## src/rtl/axi_master_bridge_if.sv

```systemverilog
// ----------------------------------------------------------------------------
// axi_master_bridge_if
// AXI4 single-beat subset used by axi_master_bridge: AW, W, B, AR and R
// channels.
//   master modport : drives AW/W/AR and b_ready/r_ready (the bridge side)
//   slave modport  : drives the ready inputs and the B/R channels (memory side)
// ----------------------------------------------------------------------------
interface axi_master_bridge_if #(
  parameter int ADDR_W = 64,
  parameter int DATA_W = 64,
  parameter int ID_W   = 4
);
  // AW channel
  logic [ID_W-1:0]     aw_id;
  logic [ADDR_W-1:0]   aw_addr;
  logic [7:0]          aw_len;
  logic [2:0]          aw_size;
  logic [1:0]          aw_burst;
  logic                aw_valid;
  logic                aw_ready;
  // W channel
  logic [DATA_W-1:0]   w_data;
  logic [DATA_W/8-1:0] w_strb;
  logic                w_last;
  logic                w_valid;
  logic                w_ready;
  // B channel
  logic [ID_W-1:0]     b_id;
  logic [1:0]          b_resp;
  logic                b_valid;
  logic                b_ready;
  // AR channel
  logic [ID_W-1:0]     ar_id;
  logic [ADDR_W-1:0]   ar_addr;
  logic [7:0]          ar_len;
  logic [2:0]          ar_size;
  logic [1:0]          ar_burst;
  logic                ar_valid;
  logic                ar_ready;
  // R channel
  logic [ID_W-1:0]     r_id;
  logic [DATA_W-1:0]   r_data;
  logic [1:0]          r_resp;
  logic                r_last;
  logic                r_valid;
  logic                r_ready;

  modport master (
    output aw_id, aw_addr, aw_len, aw_size, aw_burst, aw_valid,
    input  aw_ready,
    output w_data, w_strb, w_last, w_valid,
    input  w_ready,
    input  b_id, b_resp, b_valid,
    output b_ready,
    output ar_id, ar_addr, ar_len, ar_size, ar_burst, ar_valid,
    input  ar_ready,
    input  r_id, r_data, r_resp, r_last, r_valid,
    output r_ready
  );

  modport slave (
    input  aw_id, aw_addr, aw_len, aw_size, aw_burst, aw_valid,
    output aw_ready,
    input  w_data, w_strb, w_last, w_valid,
    output w_ready,
    output b_id, b_resp, b_valid,
    input  b_ready,
    input  ar_id, ar_addr, ar_len, ar_size, ar_burst, ar_valid,
    output ar_ready,
    output r_id, r_data, r_resp, r_last, r_valid,
    input  r_ready
  );
endinterface

```

## src/rtl/axi_master_bridge.sv

```systemverilog
// ----------------------------------------------------------------------------
// axi_master_bridge
// Single-outstanding AXI4 master: converts one CPU-side request into one
// single-beat AXI read or write and returns a one-cycle completion pulse.
// Ports:
//   clk, rst       clock (rising edge) and asynchronous active-low reset
//   req_*          request side (valid/ready, we, addr, size, wdata, wstrb)
//   resp_*         completion pulse with read data and error flag
//   axi            AXI master port (AW, W, B, AR, R channels)
// ----------------------------------------------------------------------------
module axi_master_bridge #(
  parameter int              ADDR_W = 64,
  parameter int              DATA_W = 64,
  parameter int              ID_W   = 4,
  parameter logic [ID_W-1:0] MST_ID = {ID_W{1'b0}}
) (
  input  logic                clk,
  input  logic                rst,
  input  logic                req_valid,
  output logic                req_ready,
  input  logic                req_we,
  input  logic [ADDR_W-1:0]   req_addr,
  input  logic [2:0]          req_size,
  input  logic [DATA_W-1:0]   req_wdata,
  input  logic [DATA_W/8-1:0] req_wstrb,
  output logic                resp_valid,
  output logic [DATA_W-1:0]   resp_rdata,
  output logic                resp_err,
  axi_master_bridge_if.master axi
);

  typedef enum logic [2:0] {
    IDLE    = 3'd0,
    WR_REQ  = 3'd1,
    WR_RESP = 3'd2,
    RD_REQ  = 3'd3,
    RD_DATA = 3'd4,
    DONE    = 3'd5
  } state_t;

  state_t              state_r;
  state_t              state_s;

  logic [ADDR_W-1:0]   addr_r;
  logic [2:0]          size_r;
  logic [DATA_W-1:0]   wdata_r;
  logic [DATA_W/8-1:0] wstrb_r;
  logic                we_r;
  logic                aw_done_r;
  logic                w_done_r;
  logic [DATA_W-1:0]   rdata_r;
  logic                err_r;

  logic                req_ready_s;
  logic                resp_valid_s;
  logic                aw_valid_s;
  logic                w_valid_s;
  logic                b_ready_s;
  logic                ar_valid_s;
  logic                r_ready_s;

  logic                accept_s;
  logic                aw_hs_s;
  logic                w_hs_s;
  logic                b_hs_s;
  logic                r_hs_s;

  // Completion is an error on a non-OKAY response, a foreign ID, or a missing last beat.
  function automatic logic resp_is_err(input logic [1:0]      resp,
                                       input logic [ID_W-1:0] id,
                                       input logic            last);
    return (resp != 2'b00) | (id != MST_ID) | ~last;
  endfunction

  assign accept_s = req_valid & req_ready_s;
  assign aw_hs_s  = aw_valid_s & axi.aw_ready;
  assign w_hs_s   = w_valid_s & axi.w_ready;
  assign b_hs_s   = b_ready_s & axi.b_valid;
  assign r_hs_s   = r_ready_s & axi.r_valid;

  // State register.
  always_ff @(posedge clk or negedge rst) begin
    if (!rst) begin
      state_r <= IDLE;
    end else begin
      state_r <= state_s;
    end
  end

  // Next-state and output decode; valids come from registered state only,
  // the ready inputs steer the next state but never the valids.
  always_comb begin
    state_s      = state_r;
    req_ready_s  = 1'b0;
    resp_valid_s = 1'b0;
    aw_valid_s   = 1'b0;
    w_valid_s    = 1'b0;
    b_ready_s    = 1'b0;
    ar_valid_s   = 1'b0;
    r_ready_s    = 1'b0;
    case (state_r)
      IDLE: begin
        req_ready_s = 1'b1;
        if (req_valid) begin
          state_s = req_we ? WR_REQ : RD_REQ;
        end else begin
          state_s = IDLE;
        end
      end
      WR_REQ: begin
        aw_valid_s = ~aw_done_r;
        w_valid_s  = ~w_done_r;
        // Each channel is complete if it finished earlier or completes now.
        if ((aw_done_r | axi.aw_ready) & (w_done_r | axi.w_ready)) begin
          state_s = WR_RESP;
        end else begin
          state_s = WR_REQ;
        end
      end
      WR_RESP: begin
        b_ready_s = 1'b1;
        if (axi.b_valid) begin
          state_s = DONE;
        end else begin
          state_s = WR_RESP;
        end
      end
      RD_REQ: begin
        ar_valid_s = 1'b1;
        if (axi.ar_ready) begin
          state_s = RD_DATA;
        end else begin
          state_s = RD_REQ;
        end
      end
      RD_DATA: begin
        r_ready_s = 1'b1;
        if (axi.r_valid) begin
          state_s = DONE;
        end else begin
          state_s = RD_DATA;
        end
      end
      DONE: begin
        resp_valid_s = 1'b1;
        state_s      = IDLE;
      end
      default: begin
        state_s = IDLE;
      end
    endcase
  end

  // Request latch, per-channel write done flags, and response capture.
  always_ff @(posedge clk or negedge rst) begin
    if (!rst) begin
      addr_r    <= {ADDR_W{1'b0}};
      size_r    <= 3'd0;
      wdata_r   <= {DATA_W{1'b0}};
      wstrb_r   <= {(DATA_W/8){1'b0}};
      we_r      <= 1'b0;
      aw_done_r <= 1'b0;
      w_done_r  <= 1'b0;
      rdata_r   <= {DATA_W{1'b0}};
      err_r     <= 1'b0;
    end else begin
      if (accept_s) begin
        addr_r    <= req_addr;
        size_r    <= req_size;
        wdata_r   <= req_wdata;
        wstrb_r   <= req_wstrb;
        we_r      <= req_we;
        aw_done_r <= 1'b0;
        w_done_r  <= 1'b0;
      end else begin
        if (aw_hs_s) begin
          aw_done_r <= 1'b1;
        end
        if (w_hs_s) begin
          w_done_r <= 1'b1;
        end
      end
      // rdata_r only moves on reads, so a write completion shows the last read data.
      if (r_hs_s) begin
        rdata_r <= axi.r_data;
      end
      if (b_hs_s | r_hs_s) begin
        err_r <= we_r ? resp_is_err(axi.b_resp, axi.b_id, 1'b1)
                      : resp_is_err(axi.r_resp, axi.r_id, axi.r_last);
      end
    end
  end

  assign req_ready    = req_ready_s;
  assign resp_valid   = resp_valid_s;
  assign resp_rdata   = rdata_r;
  assign resp_err     = err_r;

  assign axi.aw_id    = MST_ID;
  assign axi.aw_addr  = addr_r;
  assign axi.aw_len   = 8'd0;
  assign axi.aw_size  = size_r;
  assign axi.aw_burst = 2'b01;
  assign axi.aw_valid = aw_valid_s;
  assign axi.w_data   = wdata_r;
  assign axi.w_strb   = wstrb_r;
  assign axi.w_last   = 1'b1;
  assign axi.w_valid  = w_valid_s;
  assign axi.b_ready  = b_ready_s;
  assign axi.ar_id    = MST_ID;
  assign axi.ar_addr  = addr_r;
  assign axi.ar_len   = 8'd0;
  assign axi.ar_size  = size_r;
  assign axi.ar_burst = 2'b01;
  assign axi.ar_valid = ar_valid_s;
  assign axi.r_ready  = r_ready_s;

endmodule

```

## src/flat_wrapper.sv

```systemverilog
// flat-port wrapper written by rule: the top's interface ports become plain ports
module axi_master_bridge_flat 
#(
  parameter int              ADDR_W = 64,
  parameter int              DATA_W = 64,
  parameter int              ID_W   = 4,
  parameter logic [ID_W-1:0] MST_ID = {ID_W{1'b0}}
)
  (clk, rst, req_valid, req_ready, req_we, req_addr, req_size, req_wdata, req_wstrb, resp_valid, resp_rdata, resp_err, axi_aw_id, axi_aw_addr, axi_aw_len, axi_aw_size, axi_aw_burst, axi_aw_valid, axi_aw_ready, axi_w_data, axi_w_strb, axi_w_last, axi_w_valid, axi_w_ready, axi_b_id, axi_b_resp, axi_b_valid, axi_b_ready, axi_ar_id, axi_ar_addr, axi_ar_len, axi_ar_size, axi_ar_burst, axi_ar_valid, axi_ar_ready, axi_r_id, axi_r_data, axi_r_resp, axi_r_last, axi_r_valid, axi_r_ready);
  axi_master_bridge_if #(.ADDR_W(ADDR_W), .DATA_W(DATA_W), .ID_W(ID_W)) axi_i ();
  input  logic clk;
  input  logic rst;
  input  logic req_valid;
  output logic req_ready;
  input  logic req_we;
  input  logic [ADDR_W-1:0] req_addr;
  input  logic [2:0] req_size;
  input  logic [DATA_W-1:0] req_wdata;
  input  logic [DATA_W/8-1:0] req_wstrb;
  output logic resp_valid;
  output logic [DATA_W-1:0] resp_rdata;
  output logic resp_err;
  output wire logic [$bits(axi_i.aw_id)-1:0] axi_aw_id;
  output wire logic [$bits(axi_i.aw_addr)-1:0] axi_aw_addr;
  output wire logic [$bits(axi_i.aw_len)-1:0] axi_aw_len;
  output wire logic [$bits(axi_i.aw_size)-1:0] axi_aw_size;
  output wire logic [$bits(axi_i.aw_burst)-1:0] axi_aw_burst;
  output wire logic [$bits(axi_i.aw_valid)-1:0] axi_aw_valid;
  input wire logic [$bits(axi_i.aw_ready)-1:0] axi_aw_ready;
  output wire logic [$bits(axi_i.w_data)-1:0] axi_w_data;
  output wire logic [$bits(axi_i.w_strb)-1:0] axi_w_strb;
  output wire logic [$bits(axi_i.w_last)-1:0] axi_w_last;
  output wire logic [$bits(axi_i.w_valid)-1:0] axi_w_valid;
  input wire logic [$bits(axi_i.w_ready)-1:0] axi_w_ready;
  input wire logic [$bits(axi_i.b_id)-1:0] axi_b_id;
  input wire logic [$bits(axi_i.b_resp)-1:0] axi_b_resp;
  input wire logic [$bits(axi_i.b_valid)-1:0] axi_b_valid;
  output wire logic [$bits(axi_i.b_ready)-1:0] axi_b_ready;
  output wire logic [$bits(axi_i.ar_id)-1:0] axi_ar_id;
  output wire logic [$bits(axi_i.ar_addr)-1:0] axi_ar_addr;
  output wire logic [$bits(axi_i.ar_len)-1:0] axi_ar_len;
  output wire logic [$bits(axi_i.ar_size)-1:0] axi_ar_size;
  output wire logic [$bits(axi_i.ar_burst)-1:0] axi_ar_burst;
  output wire logic [$bits(axi_i.ar_valid)-1:0] axi_ar_valid;
  input wire logic [$bits(axi_i.ar_ready)-1:0] axi_ar_ready;
  input wire logic [$bits(axi_i.r_id)-1:0] axi_r_id;
  input wire logic [$bits(axi_i.r_data)-1:0] axi_r_data;
  input wire logic [$bits(axi_i.r_resp)-1:0] axi_r_resp;
  input wire logic [$bits(axi_i.r_last)-1:0] axi_r_last;
  input wire logic [$bits(axi_i.r_valid)-1:0] axi_r_valid;
  output wire logic [$bits(axi_i.r_ready)-1:0] axi_r_ready;
  assign axi_aw_id = axi_i.aw_id;
  assign axi_aw_addr = axi_i.aw_addr;
  assign axi_aw_len = axi_i.aw_len;
  assign axi_aw_size = axi_i.aw_size;
  assign axi_aw_burst = axi_i.aw_burst;
  assign axi_aw_valid = axi_i.aw_valid;
  assign axi_i.aw_ready = axi_aw_ready;
  assign axi_w_data = axi_i.w_data;
  assign axi_w_strb = axi_i.w_strb;
  assign axi_w_last = axi_i.w_last;
  assign axi_w_valid = axi_i.w_valid;
  assign axi_i.w_ready = axi_w_ready;
  assign axi_i.b_id = axi_b_id;
  assign axi_i.b_resp = axi_b_resp;
  assign axi_i.b_valid = axi_b_valid;
  assign axi_b_ready = axi_i.b_ready;
  assign axi_ar_id = axi_i.ar_id;
  assign axi_ar_addr = axi_i.ar_addr;
  assign axi_ar_len = axi_i.ar_len;
  assign axi_ar_size = axi_i.ar_size;
  assign axi_ar_burst = axi_i.ar_burst;
  assign axi_ar_valid = axi_i.ar_valid;
  assign axi_i.ar_ready = axi_ar_ready;
  assign axi_i.r_id = axi_r_id;
  assign axi_i.r_data = axi_r_data;
  assign axi_i.r_resp = axi_r_resp;
  assign axi_i.r_last = axi_r_last;
  assign axi_i.r_valid = axi_r_valid;
  assign axi_r_ready = axi_i.r_ready;
  axi_master_bridge #(.ADDR_W(ADDR_W), .DATA_W(DATA_W), .ID_W(ID_W), .MST_ID(MST_ID)) u_core (.clk(clk), .rst(rst), .req_valid(req_valid), .req_ready(req_ready), .req_we(req_we), .req_addr(req_addr), .req_size(req_size), .req_wdata(req_wdata), .req_wstrb(req_wstrb), .resp_valid(resp_valid), .resp_rdata(resp_rdata), .resp_err(resp_err), .axi(axi_i));
endmodule
```

## config.mk

```make
export PLATFORM = asap7
export DESIGN_NAME = axi_master_bridge_flat
export DESIGN_NICKNAME = d
export VERILOG_FILES = /design/src/rtl/axi_master_bridge_if.sv /design/src/rtl/axi_master_bridge.sv /design/src/flat_wrapper.sv
export SDC_FILE = /design/constraint.sdc
export NUM_CORES = 1
export LEC_CHECK = 0
export BUFFER_PORTS_ARGS = -buffer_cell BUFx2_ASAP7_75t_R
export CAP_MARGIN = 20
export CORE_AREA = 2 2 20 20.2
export CORNER = BC
export DETAILED_ROUTE_END_ITERATION = 7
export DIE_AREA = 0 0 22 22.2
export GPL_TIMING_DRIVEN = 0
export PLACE_DENSITY = 0.82
export REMOVE_ABC_BUFFERS = 1
export SYNTH_ARGS = -nofsm -noshare
export SYNTH_HDL_FRONTEND = slang
export SYNTH_SLANG_ARGS = --single-unit
```

## constraint.sdc

```tcl
# times in ps, capacitances in fF
create_clock -name clk -period 215 [get_ports clk]
set_clock_uncertainty 10 [all_clocks]
set_input_delay 32.25 -clock clk [delete_from_list [all_inputs] [get_ports clk]]
set_output_delay 32.25 -clock clk [all_outputs]
set_load 2 [all_outputs]
```

Yosys cells after proc, flatten, opt, wreduce, memory -nomap -nowiden
Cells that the tools add are included. W data, S select, Z words.

Flip-flop bits (word level): 210. Bits in latches: 0. Memory bits (writable): 0. ROM bits: 0. Input bits: 225. Output and inout port bits: 307. Word-level logic and storage cells: 56. Memories: 0.

Add/subtract/negate cells: 0. $mul: 0. Div/mod/pow operators: 0. $lt $le $gt $ge: 0. Eq/ne operators: 5. Shifts and indexed selects: 0. Multiplexer cells: 19. Bitwise gates (word level): 15. Reduce and logical (&&, ||, !) cells: 7.

Operators with widths (number): $pmux W3 S5 (1); $mux W1 (13); $mux W3 (3); $reduce_bool A2 Y1 (4); $reduce_bool A4 Y1 (2); $and A1 B1 Y1 (6); $eq A3 B2 Y1 const B (2); $eq A3 B3 Y1 const B (2); $or A1 B1 Y1 (6); $mux W2 (2); $eq A3 B1 Y1 const B (1); $logic_not A3 Y1 (1); $not A1 Y1 (3).

Logic depth before layout (Yosys ltp)
Gate-level depths: netlist (run 1).

Word-level depth: 5. Mapped depth: 6. Mapped depth without buffers: 4.

Worst setup path before layout (run 1)
Ideal clock, no wire load.

Kind: reg2reg. Start point: register u_core.state_r[2]. End point: register u_core.addr_r[36] (netlist: u_core.axi.ar_addr[36]). Setup time: 14.6 ps. Data arrival time: 153.0 ps. Required time: 190.4 ps. Slack: 37.3 ps. Stages on the path, launching flop included: 6. Path buffers: 2. Period minus slack after synthesis: 177.7 ps. Cell sequence: DFFASRHQNx1 > AND3x4 > BUFx6f > BUFx2 > AND3x1 > AO21x2.

Cells in the longest elaborated chain, start to end: 3.

RTL lines: from (decl) (RTL line axi_master_bridge.sv:41) `state_t state_r;`; from (signal assigned) (RTL line axi_master_bridge.sv:86) `state_r <= state_s;`; $logic_not A3 Y1 (RTL line axi_master_bridge.sv:101) `case (state_r)`; $mux W1 (RTL line axi_master_bridge.sv:101); $and A1 B1 Y1 (RTL line axi_master_bridge.sv:75) `assign accept_s = req_valid & req_ready_s;`; to (signal assigned) (RTL line axi_master_bridge.sv:157) `addr_r <= {ADDR_W{1'b0}};`; to (signal assigned) (RTL line axi_master_bridge.sv:168) `addr_r <= req_addr;`; to (decl) (RTL line axi_master_bridge.sv:44) `logic [ADDR_W-1:0] addr_r;`.

No other way between the ends. A chain may end at the register's enable or synchronous reset.

Final worst setup path (run 1)
Start point: register u_core.state_r[1]. End point: output port resp_valid.

Cells in the longest elaborated chain, start to end: 2.

RTL lines: $eq A3 B3 Y1 (RTL line axi_master_bridge.sv:101); $mux W1 (RTL line axi_master_bridge.sv:101); to (decl) (RTL line flat_wrapper.sv:20) `output logic resp_valid;`.

No other way between the ends.

==> results.cfg, run 1 <==
[outcome]
outcome = finished with violations
violations = negative setup slack

[floorplanning]
pin_count = 532
die_y_um = 22.20
coreArea_um2 = 319.5
start_util_pct = 45.06
dieArea_um2 = 488.4
placementRows = 66
fp.dieW_um = 22

[routing]
wirelength_um = 7591
wl_per_cell_um = 2.978
drcViolationCount = 0
drt-vias-per-instance = 6.971
antenna_left = 0
drt-initial-drc-count = 502
dr.pass1.iters = 4
num_vias = 17770

[sta]
timing.final.ws_setup_ps = -26.81
max_freq_mhz = 4136
rsz0062_at_grt = yes
relSlewSlack_pct = 20.02
post-route-period-util_pct = 112.5
timing.hold.ws_ps = 3.472
worstMarginPinSlew_ps = 255.9
final_max_slew_viol_count = 0
finalSetupViolCount = 98
hold_violations = 0
min_period_ps = 241.8

[worst_setup_path]
worst_ep_required_time_ps = 173
path_buf_inv = 3
crit_type = reg2out
worstPathMaxFanout = 5
critPathMaxStageDelay_ps = 47
endpoint_kind = output port
cpMaxStageDelayCell = DFFASRHQNx1
critPathLaunch = u_core.state_r[1]
reg2reg_from = u_core.state_r[2]
path_cells = BUFx3 -> BUFx6f -> AND3x1 -> BUFx3
reg2reg_setup_slack_ps = -17
cp.arrival_ps = 200
regToRegEndpoint = u_core.axi.ar_addr[57]
crit_top_cell = BUFx3
crit_family = buffers and inverters
endpoint = resp_valid
reg2reg_depth = 8
worstSetupPathDepth = 4
start_kind = flop

[power]
power.leakage_uw = 0.1285
clock_power_share_pct = 14.1
switchingPower_uw = 3802
vdd_ir_drop_max_uv = 12220
power_density_nw_per_um2 = 38920
power_frac_seq_pct = 29.9
swShare_pct = 38.93
power_uw = 9766
comb_power_share_pct = 56.1
p_int_uw = 5964

[clock_tree]
cts_num_sinks = 210
htreeDepth = 1
path_clk_slew_ps = 13
ctsLongestPathBuffers = 3
cts_buffers = 24
clockRootBuffer = BUFx4
clk-insertion-delay-late_ps = 73
cts_tree = built

[place]
detailed_place.area_um2 = 183.7
gp_congestion = 0.5832
portBuffers = 502
place_hpwl_um = 3448

[synth]
syn_inst = 1024
yosysMostFrequentCell = INVx1
synthesis.area_um2 = 143.9
synth_warnings = 1
avgSynthCellArea_um2 = 0.1406
synth_area_leaders = DFFASRHQNx1 55%, AO21x2 8.8%, AND3x1 8.7%
async_flop_share_pct = 100.0
yosys.cell_types.count = 27
synth.largest_area_cell = DFFASRHQNx1
synth_ff_type = DFFASRHQNx1
yosys-top-cells-count = 212 x INVx1, 210 x DFFASRHQNx1, 143 x AND3x1
synth_seq_cells = 210
synth_top_area_share_pct = 55.30
ys_seq_area_share_pct = 55.30

[cells_and_area]
diodes = 0
area_delta_synth_final_pct = 74.30
stdcell_area_um2 = 250.9
n_fill_cell = 860
multi_input_area_um2 = 43.80
layout-drive-gt1-share_pct = 60.28
register_area_um2 = 79.61
nets = 2624

[worst_hold_path]
hold_class = in2reg
min_path_cells = 5

[global_routing]
track_usage_pct = 13.49
grt_pass1_wl_um = 8241
grt_pass1_vias = 13270
overflow = 0
grt_max_degree = 78

[run]
maxCapViolCount = 0
[layer usage]
layer	global-route usage (%)	vias up	part of all wire, %	routed length, um
M7	0	-	0	0
M6	0	0	0.22	17
M5	4.324	16	6.5	493
M4	9.143	434	23	1747
M3	25.94	2913	46	3460
M2	27.23	8781	25	1872
M1	-	5625	-	-
[layout make-up]
| class | count | share of cell area (%) |
|---|---|---|
| clock inverter | 1 | 0.1395 |
| tap | 132 | 1.534 |
| sequential | 210 | 31.73 |
| tie | 239 | 4.166 |
| multi-input combinational | 454 | 17.46 |
| clock buffer | 43 | 2.696 |
| timing repair buffer | 1257 | 38.53 |
| inverter | 213 | 3.748 |
[placed cells by master (no fill, tap or decap)]
master,Yosys,layout
DFFASRHQNx1,210,210
BUFx4,0,7
NAND2x2,1,2
AOI21x1,4,4
NAND2x1,3,3
OA21x2,4,4
TIEHIx1,1,213
AND3x2,0,1
AND3x4,2,12
CKINVDCx6p67,0,1
BUFx2,118,1194
BUFx8,0,30
NOR2x1,64,64
INVx2,1,1
NOR2x2,1,1
BUFx3,23,31
BUFx12,0,3
BUFx16f,0,5
OR4x1,4,4
AO21x1,80,80
BUFx12f,7,9
AO22x1,1,1
AND2x4,1,3
INVx3,0,1
AO21x2,124,124
INVx1,212,210
INVx4,0,1
AOI22x1,2,2
TIELOx1,1,26
AO221x1,2,2
OR2x2,2,2
AND2x2,6,4
AND3x1,143,141
BUFx6f,3,21
[per-stage QoR]
step / TNS (ps) / setup slack (ps) / instances / util, %
2_1_floorplan: -21547 / -166.8 / 1106 / -
3_3_place_gp: -64545 / -343.3 / 1740 / 56.78
3_5_place_dp: -14821 / -105.8 / 1747 / 57.50
4_1_cts: -952.0 / -24.42 / 2195 / 69.56
5_1_grt: -954.6 / -29.29 / 2549 / 78.54
6_report: -968.6 / -26.81 / 2549 / 78.54
[power by group through the flow]
stage / combinational [uW] / sequential (uW) / clock, uW
4_1_cts: 4740 / 2830 / 1330
6_report: 5480 / 2920 / 1370
3_5_place_dp: 4190 / 2870 / 0
2_1_floorplan: 2600 / 2830 / 0
5_1_grt: 5590 / 2930 / 1400
3_3_place_gp: 4150 / 2870 / 0
[kinds of logic (layout without fill, tap and decap cells)]
family / after synthesis / count (layout) / synth area share (%)
AND/OR/NAND/NOR: 227 / 237 / 14.12
other: 2 / 239 / 0.06077
flip-flops: 210 / 210 / 55.30
AO/OA/AOI/OAI: 217 / 217 / 14.76
buffers and inverters: 368 / 1514 / 15.76
[state kept, by name (all words and copies together), names as in the netlist]
signal              cells
u_core.axi.w_strb       8
u_core.axi.ar_addr     64
u_core.state_r          3
u_core.axi.ar_size      3
u_core.aw_done_r        1
u_core.axi.w_data      64
u_core.resp_err         1
u_core.resp_rdata      64
u_core.we_r             1
u_core.w_done_r         1
[timing repair]
item / in CTS / in global routing
endpoints found under the setup margin: 215 / 208
gates cloned: 5 / 18
hold buffers: 367 / 327
setup buffers: 32 / 14
pin swaps: 42 / 63
gates resized for setup: 29 / 49
endpoints found under the hold margin: 274 / 256
[worst min path at each step]
stage,end,start,slack (ps)
2_1_floorplan,u_core.aw_done_r,rst,5
3_3_place_gp,u_core.we_r,u_core.we_r,32
3_5_place_dp,u_core.we_r,u_core.we_r,32
4_1_cts,u_core.axi.w_strb[5],req_wstrb[5],-29
5_1_grt,u_core.resp_rdata[23],axi_r_data[23],-0.2
6_report,u_core.resp_rdata[23],axi_r_data[23],3
[worst register-to-register path, stage delays in order (launching register included)]
cell and delay, ps:
DFFASRHQNx1 49, BUFx3 21, BUFx3 14, AND3x4 19, BUFx6f 15, NAND2x2 23
BUFx6f 25, BUFx16f 18, AO21x2 18
Power figures use the tool's default switching activity.
==> inputs of run 2 (changes only) <==
--- a/config.mk
+++ b/config.mk
@@ -7,10 +7,10 @@
 export LEC_CHECK = 0
 export BUFFER_PORTS_ARGS = -buffer_cell BUFx2_ASAP7_75t_R
 export CAP_MARGIN = 20
-export CORE_AREA = 2 2 20 20.2
+export CORE_AREA = 1 1 19 19.2
 export CORNER = BC
 export DETAILED_ROUTE_END_ITERATION = 7
-export DIE_AREA = 0 0 22 22.2
+export DIE_AREA = 0 0 20 20.2
 export GPL_TIMING_DRIVEN = 0
 export PLACE_DENSITY = 0.82
 export REMOVE_ABC_BUFFERS = 1
==> constraint.sdc (replaced) <==
# times in ps, capacitances in fF
create_clock -name clk -period 215 [get_ports clk]
set_clock_uncertainty 10 [all_clocks]
set_input_delay 32.25 -clock clk [delete_from_list [all_inputs] [get_ports clk]]
set_output_delay 32.25 -clock clk [all_outputs]
set_load 0.5 [all_outputs]
==> results.cfg, run 2 (same netlist as run 1, synthesis figures left out) <==
[routing]
drt-initial-drc-count = 528
m3WireLength_um = 3152
wl_per_cell_um = 2.573
wl_m2_um = 1609
wl_m4_um = 1381
drcViolationCount = 0
drt-vias-per-instance = 6.684
dr.pass1.iters = 6
num_vias = 16860
antenna_left = 0
wirelength_um = 6492

[cells_and_area]
stdcell_area_um2 = 246.0
layout-drive-gt1-share_pct = 59.77
nets = 2597
final_cells = 2523
final_common_cell = BUFx2
mostFrequentLayoutCells = 1194 x BUFx2, 213 x TIEHIx1, 210 x INVx1, 210 x DFFASRHQNx1, 142 x AND3x1
area_delta_synth_final_pct = 70.91
diodes = 0

[worst_setup_path]
cp.arrival_ps = 309
start_kind = flop
worst_ep_required_time_ps = 269
crit_type = reg2reg
endpoint_kind = flop
reg2reg_setup_slack_ps = -40
reg2reg_from = u_core.state_r[1]
reg2reg_depth = 5
regToRegEndpoint = u_core.resp_rdata[14]
worstPathMaxFanout = 64

[place]
detailed_place.area_um2 = 184.1
portBuffers = 502
gp_congestion = 0.6029
pre_cts_slack_ps = -104.4
placedCellCount = 1750
place_hpwl_um = 2880

[power]
switchingPower_uw = 3043
comb_power_share_pct = 52.0
power.leakage_uw = 0.1231
vdd_ir_drop_max_uv = 10260
power_frac_seq_pct = 33.3
clock_power_share_pct = 14.7
p_int_uw = 5685
power_density_nw_per_um2 = 35480
swShare_pct = 34.86

[global_routing]
grt_pass1_wl_um = 7542
overflow = 0
grt_pass1_vias = 13600
track_usage_pct = 14.62
grt_max_degree = 77

[clock_tree]
cts_tree = built
ctsLongestPathBuffers = 3
htreeDepth = 1
cts_buffers = 24
path_clk_slew_ps = 13
clk-insertion-delay-late_ps = 72
cts_num_sinks = 210
clockRootBuffer = BUFx4

[floorplanning]
dieArea_um2 = 404.0
placementRows = 67
coreArea_um2 = 324.3
pin_count = 532
fp.dieW_um = 20
start_util_pct = 44.38
die_y_um = 20.20

[worst_hold_path]
hold_class = in2reg
worstHoldStart = req_valid
min_path_cells = 4
holdPathEnd = u_core.axi.w_data[41]

[sta]
max_freq_mhz = 3922
worstMarginPinSlew_ps = 213.6
timing.hold.ws_ps = 2.865
finalSetupViolCount = 127
post-route-period-util_pct = 118.6
timing.final.ws_setup_ps = -39.97
timing.setup.tns_ps = -1771
rsz0062_at_grt = yes
hold_violations = 0
min_period_ps = 255.0
relSlewSlack_pct = 33.25
final_max_slew_viol_count = 0

[outcome]
outcome = finished with violations
violations = negative setup slack

[run]
maxCapViolCount = 0
## run 2: changes by cell type in the layout (fill, tap and decap cells not counted), sizes merged
cell	previous run	this run
CKINVDC	1	0
NAND2	5	4
BUF	1300	1273
INV	213	214
## run 2: power groups by stage
stage	logic [uW]	clock network (uW)	registers, uW
floorplan	2070	0	2830
global placement	3530	0	2870
detailed placement	3580	0	2870
CTS	4040	1260	2830
global route	4660	1310	2920
finish	4540	1280	2900
## run 2: repair_timing
action | in CTS | in global routing
endpoints found under the hold margin | 286 | 158
cloned | 6 | 5
setup buffers | 25 | 5
hold buffers | 367 | 322
pin swaps | 22 | 27
resized for setup | 20 | 9
endpoints found under the setup margin | 215 | 175
## run 2: per-stage QoR
stage                     utilization, %  power (uW)
after global placement             55.95        6406
after detailed placement           56.76        6458
after floorplan                        -        4896
after global routing               75.86        8890
after CTS                          68.16        8136
final                              75.86        8728
## run 2: cell type report
class	instances	area, um2
Tap cell	134	3.907
Inverter	213	9.419
Clock buffer	42	6.328
Clock inverter	1	0.07290
Tie cell	239	10.45
Fill cell	870	78.29
Sequential cell	210	79.61
Timing Repair Buffer	1231	92.90
Multi-Input combinational cell	453	43.33
## run 2: worst max path at each step
| stage | start | to | slack, ps | depth (start not counted) |
|---|---|---|---|---|
| floorplan | u_core.state_r[1] | u_core.axi.ar_addr[0] | -165 | 4 |
| global placement | req_valid | u_core.axi.ar_addr[53] | -339 | 3 |
| detailed placement | u_core.state_r[1] | u_core.axi.ar_addr[53] | -104 | 5 |
| CTS | u_core.state_r[2] | axi_r_ready | -19 | 4 |
| global route | u_core.state_r[1] | u_core.resp_rdata[43] | -38 | 5 |
| finish | u_core.state_r[1] | u_core.resp_rdata[14] | -40 | 5 |
## run 2: layer usage
layer	vias to the layer above	global-route usage [%]
M4	385	7.752
M6	2	0
M2	8393	29.86
M7	-	0
M3	2509	29.50
M1	5569	-
M5	6	4.918
## run 2: critical path: stages (launching register included)
cell	delay [ps]
DFFASRHQNx1	51
BUFx3	22
AND2x4	18
AND3x4	35
NOR2x1	24
AO21x2	23
==> inputs of run 3 (changes only) <==
--- a/config.mk
+++ b/config.mk
@@ -5,14 +5,15 @@
 export SDC_FILE = /design/constraint.sdc
 export NUM_CORES = 1
 export LEC_CHECK = 0
+export ABC_AREA = 1
 export BUFFER_PORTS_ARGS = -buffer_cell BUFx2_ASAP7_75t_R
 export CAP_MARGIN = 20
-export CORE_AREA = 1 1 19 19.2
+export CORE_AREA = 1 1 19.2 19.4
 export CORNER = BC
 export DETAILED_ROUTE_END_ITERATION = 7
-export DIE_AREA = 0 0 20 20.2
+export DIE_AREA = 0 0 20.2 20.4
 export GPL_TIMING_DRIVEN = 0
-export PLACE_DENSITY = 0.82
+export PLACE_DENSITY = 0.81
 export REMOVE_ABC_BUFFERS = 1
 export SYNTH_ARGS = -nofsm -noshare
 export SYNTH_HDL_FRONTEND = slang
==> results.cfg, run 3 <==
[synth]
synth_top_area_share_pct = 54.44
yosysMostFrequentCell = INVx1
synthesis.area_um2 = 146.2
synth_ff_type = DFFASRHQNx1
synth_warnings = 1
yosys-top-cells-count = 218 x INVx1, 213 x NOR2x1, 210 x DFFASRHQNx1
ys_seq_area_share_pct = 54.44
avgSynthCellArea_um2 = 0.1422
synth.largest_area_cell = DFFASRHQNx1
yosys.cell_types.count = 24
synth_area_leaders = DFFASRHQNx1 54%, NOR2x1 13%, AO21x2 9.7%
synth_seq_cells = 210
async_flop_share_pct = 100.0
syn_inst = 1028

[power]
vdd_ir_drop_max_uv = 10990
switchingPower_uw = 3528
power_density_nw_per_um2 = 37450
power.leakage_uw = 0.1329
swShare_pct = 35.85
power_frac_seq_pct = 33.4
p_int_uw = 6313
comb_power_share_pct = 52.9
clock_power_share_pct = 13.7

[routing]
wl_m2_um = 1733
wirelength_um = 6671
antenna_left = 0
num_vias = 17190
drcViolationCount = 0
m3WireLength_um = 3236
drt-initial-drc-count = 454
drt-vias-per-instance = 6.418
dr.pass1.iters = 4
wl_m4_um = 1292
wl_per_cell_um = 2.490

[worst_setup_path]
crit_type = reg2reg
worst_ep_required_time_ps = 270
start_kind = flop
cp.arrival_ps = 302
reg2reg_setup_slack_ps = -32
endpoint_kind = flop
worstPathMaxFanout = 52

[worst_hold_path]
hold_class = in2reg

[global_routing]
overflow = 0
track_usage_pct = 13.11
grt_pass1_vias = 12900
grt_max_degree = 104
grt_pass1_wl_um = 6944

[sta]
timing.setup.tns_ps = -1871
relSlewSlack_pct = 44.33
worstMarginPinSlew_ps = 178.1
finalSetupViolCount = 132
final_max_slew_viol_count = 0
timing.hold.ws_ps = -9.871
post-route-period-util_pct = 114.9
timing.final.ws_setup_ps = -31.95
max_freq_mhz = 4049
min_period_ps = 246.9
hold_violations = 12
rsz0062_at_grt = yes

[cells_and_area]
diodes = 0
n_fill_cell = 843
layout-drive-gt1-share_pct = 63.30
mostFrequentLayoutCells = 1310 x BUFx2, 215 x INVx1, 213 x TIEHIx1, 210 x DFFASRHQNx1, 176 x NOR2x1
final_common_cell = BUFx2
nets = 2753
utilization_pct = 80.05
area_delta_synth_final_pct = 79.69

[outcome]
outcome = finished with violations
violations = negative hold slack, negative setup slack

[floorplanning]
pin_count = 532
dieArea_um2 = 412.1
die_y_um = 20.40
coreArea_um2 = 328.2
placementRows = 67
fp.dieW_um = 20.20
start_util_pct = 44.55

[place]
place_hpwl_um = 2899
portBuffers = 502
gp_congestion = 0.6208
pre_cts_slack_ps = -88.95

[clock_tree]
cts_num_sinks = 210
path_clk_slew_ps = 13
ctsLongestPathBuffers = 3
htreeDepth = 1
cts_tree = built
clockRootBuffer = BUFx4
cts_buffers = 25
clk-insertion-delay-late_ps = 73

[run]
maxCapViolCount = 0
==> run 3: cell count changes in the layout (fill, tap and decap cells not counted), moves of 6 or more <==
cell     before   now
BUFx3        27    33
BUFx2      1194  1310
AND3x1      142     5
BUFx6f        7    16
AO21x2      124   139
NOR2x2        1    37
BUFx12f       0     8
NOR2x1       64   176
AO21x1       80    64
AND3x4        9     1
NAND3x1       0     6
NAND2x1       3    13
==> run 3: routing by layer <==
layer,up-vias,part of all wire (%),global-route usage [%]
M7,-,0,0
M6,0,0,0
M5,6,6.1,4.599
M4,414,19,6.532
M3,2424,49,26.60
M2,8621,26,26.82
M1,5728,-,-
==> run 3: final timing paths <==
check                      depth (start not counted)              start                endpoint
max reg2reg                                        6  u_core.state_r[2]   u_core.axi.w_data[49]
min                                                4     axi_r_data[58]   u_core.resp_rdata[58]
max in group asynchronous                          7                rst  u_core.axi.ar_addr[48]
min in group asynchronous                          6                rst   u_core.resp_rdata[43]
min reg2reg                                        2   u_core.aw_done_r        u_core.aw_done_r
max                                                6  u_core.state_r[2]   u_core.axi.w_data[49]
==> run 3: power by group through the flow <==
| stage | Combinational [uW] | Sequential (uW) | Clock, uW |
|---|---|---|---|
| 2_1_floorplan | 2430 | 3100 | 0 |
| 3_3_place_gp | 3650 | 3130 | 0 |
| 3_5_place_dp | 3880 | 3180 | 0 |
| 4_1_cts | 4380 | 3140 | 1330 |
| 5_1_grt | 5330 | 3310 | 1380 |
| 6_report | 5200 | 3290 | 1350 |
==> run 3: kinds of logic after synthesis <==
kind of cell | after synthesis | synth area share (%)
DFF | 210 | 54.44
and+or+nand+nor | 249 | 15.39
AOI/OAI and AO/OA | 206 | 13.76
other | 2 | 0.05983
buffers and inverters | 361 | 16.35
==> run 3: critical path: stages (launching register included) <==
cell and delay (ps):
DFFASRHQNx1 48, BUFx6f 19, AND4x2 31, BUFx6f 15
BUFx24 18, NOR2x1 20, AO21x2 22
==> run 3: repair_timing <==
| item | 4_1_cts | 5_1_grt |
|---|---|---|
| cloned | 4 | 11 |
| hold buffers | 369 | 447 |
| setup buffers | 23 | 15 |
| gates resized for setup | 28 | 72 |
| hold endpoints to repair | 257 | 314 |
| pin swaps | 29 | 32 |
| endpoints found under the setup margin | 178 | 164 |
==> run 3: area by class of cell <==
| class | instances | area, um2 | area share, % |
|---|---|---|---|
| Timing Repair Buffer | 1378 | 106.9 | 40.69 |
| Sequential cell | 210 | 79.61 | 30.30 |
| Multi-Input combinational cell | 456 | 45.26 | 17.22 |
| Tie cell | 239 | 10.45 | 3.979 |
| Inverter | 218 | 9.608 | 3.657 |
| Clock buffer | 42 | 6.590 | 2.508 |
| Tap cell | 134 | 3.907 | 1.487 |
| Clock inverter | 2 | 0.4228 | 0.1609 |
==> run 3: per-stage QoR <==
| stage | instances | instance area, um2 | total power [uW] |
|---|---|---|---|
| global placement | 1758 | 182.7 | 6780 |
| finish | 2679 | 262.7 | 9841 |
| detailed placement | 1771 | 187.0 | 7059 |
| CTS | 2207 | 223.4 | 8848 |
| global route | 2679 | 262.7 | 10020 |
| floorplan | 1122 | 142.2 | 5529 |
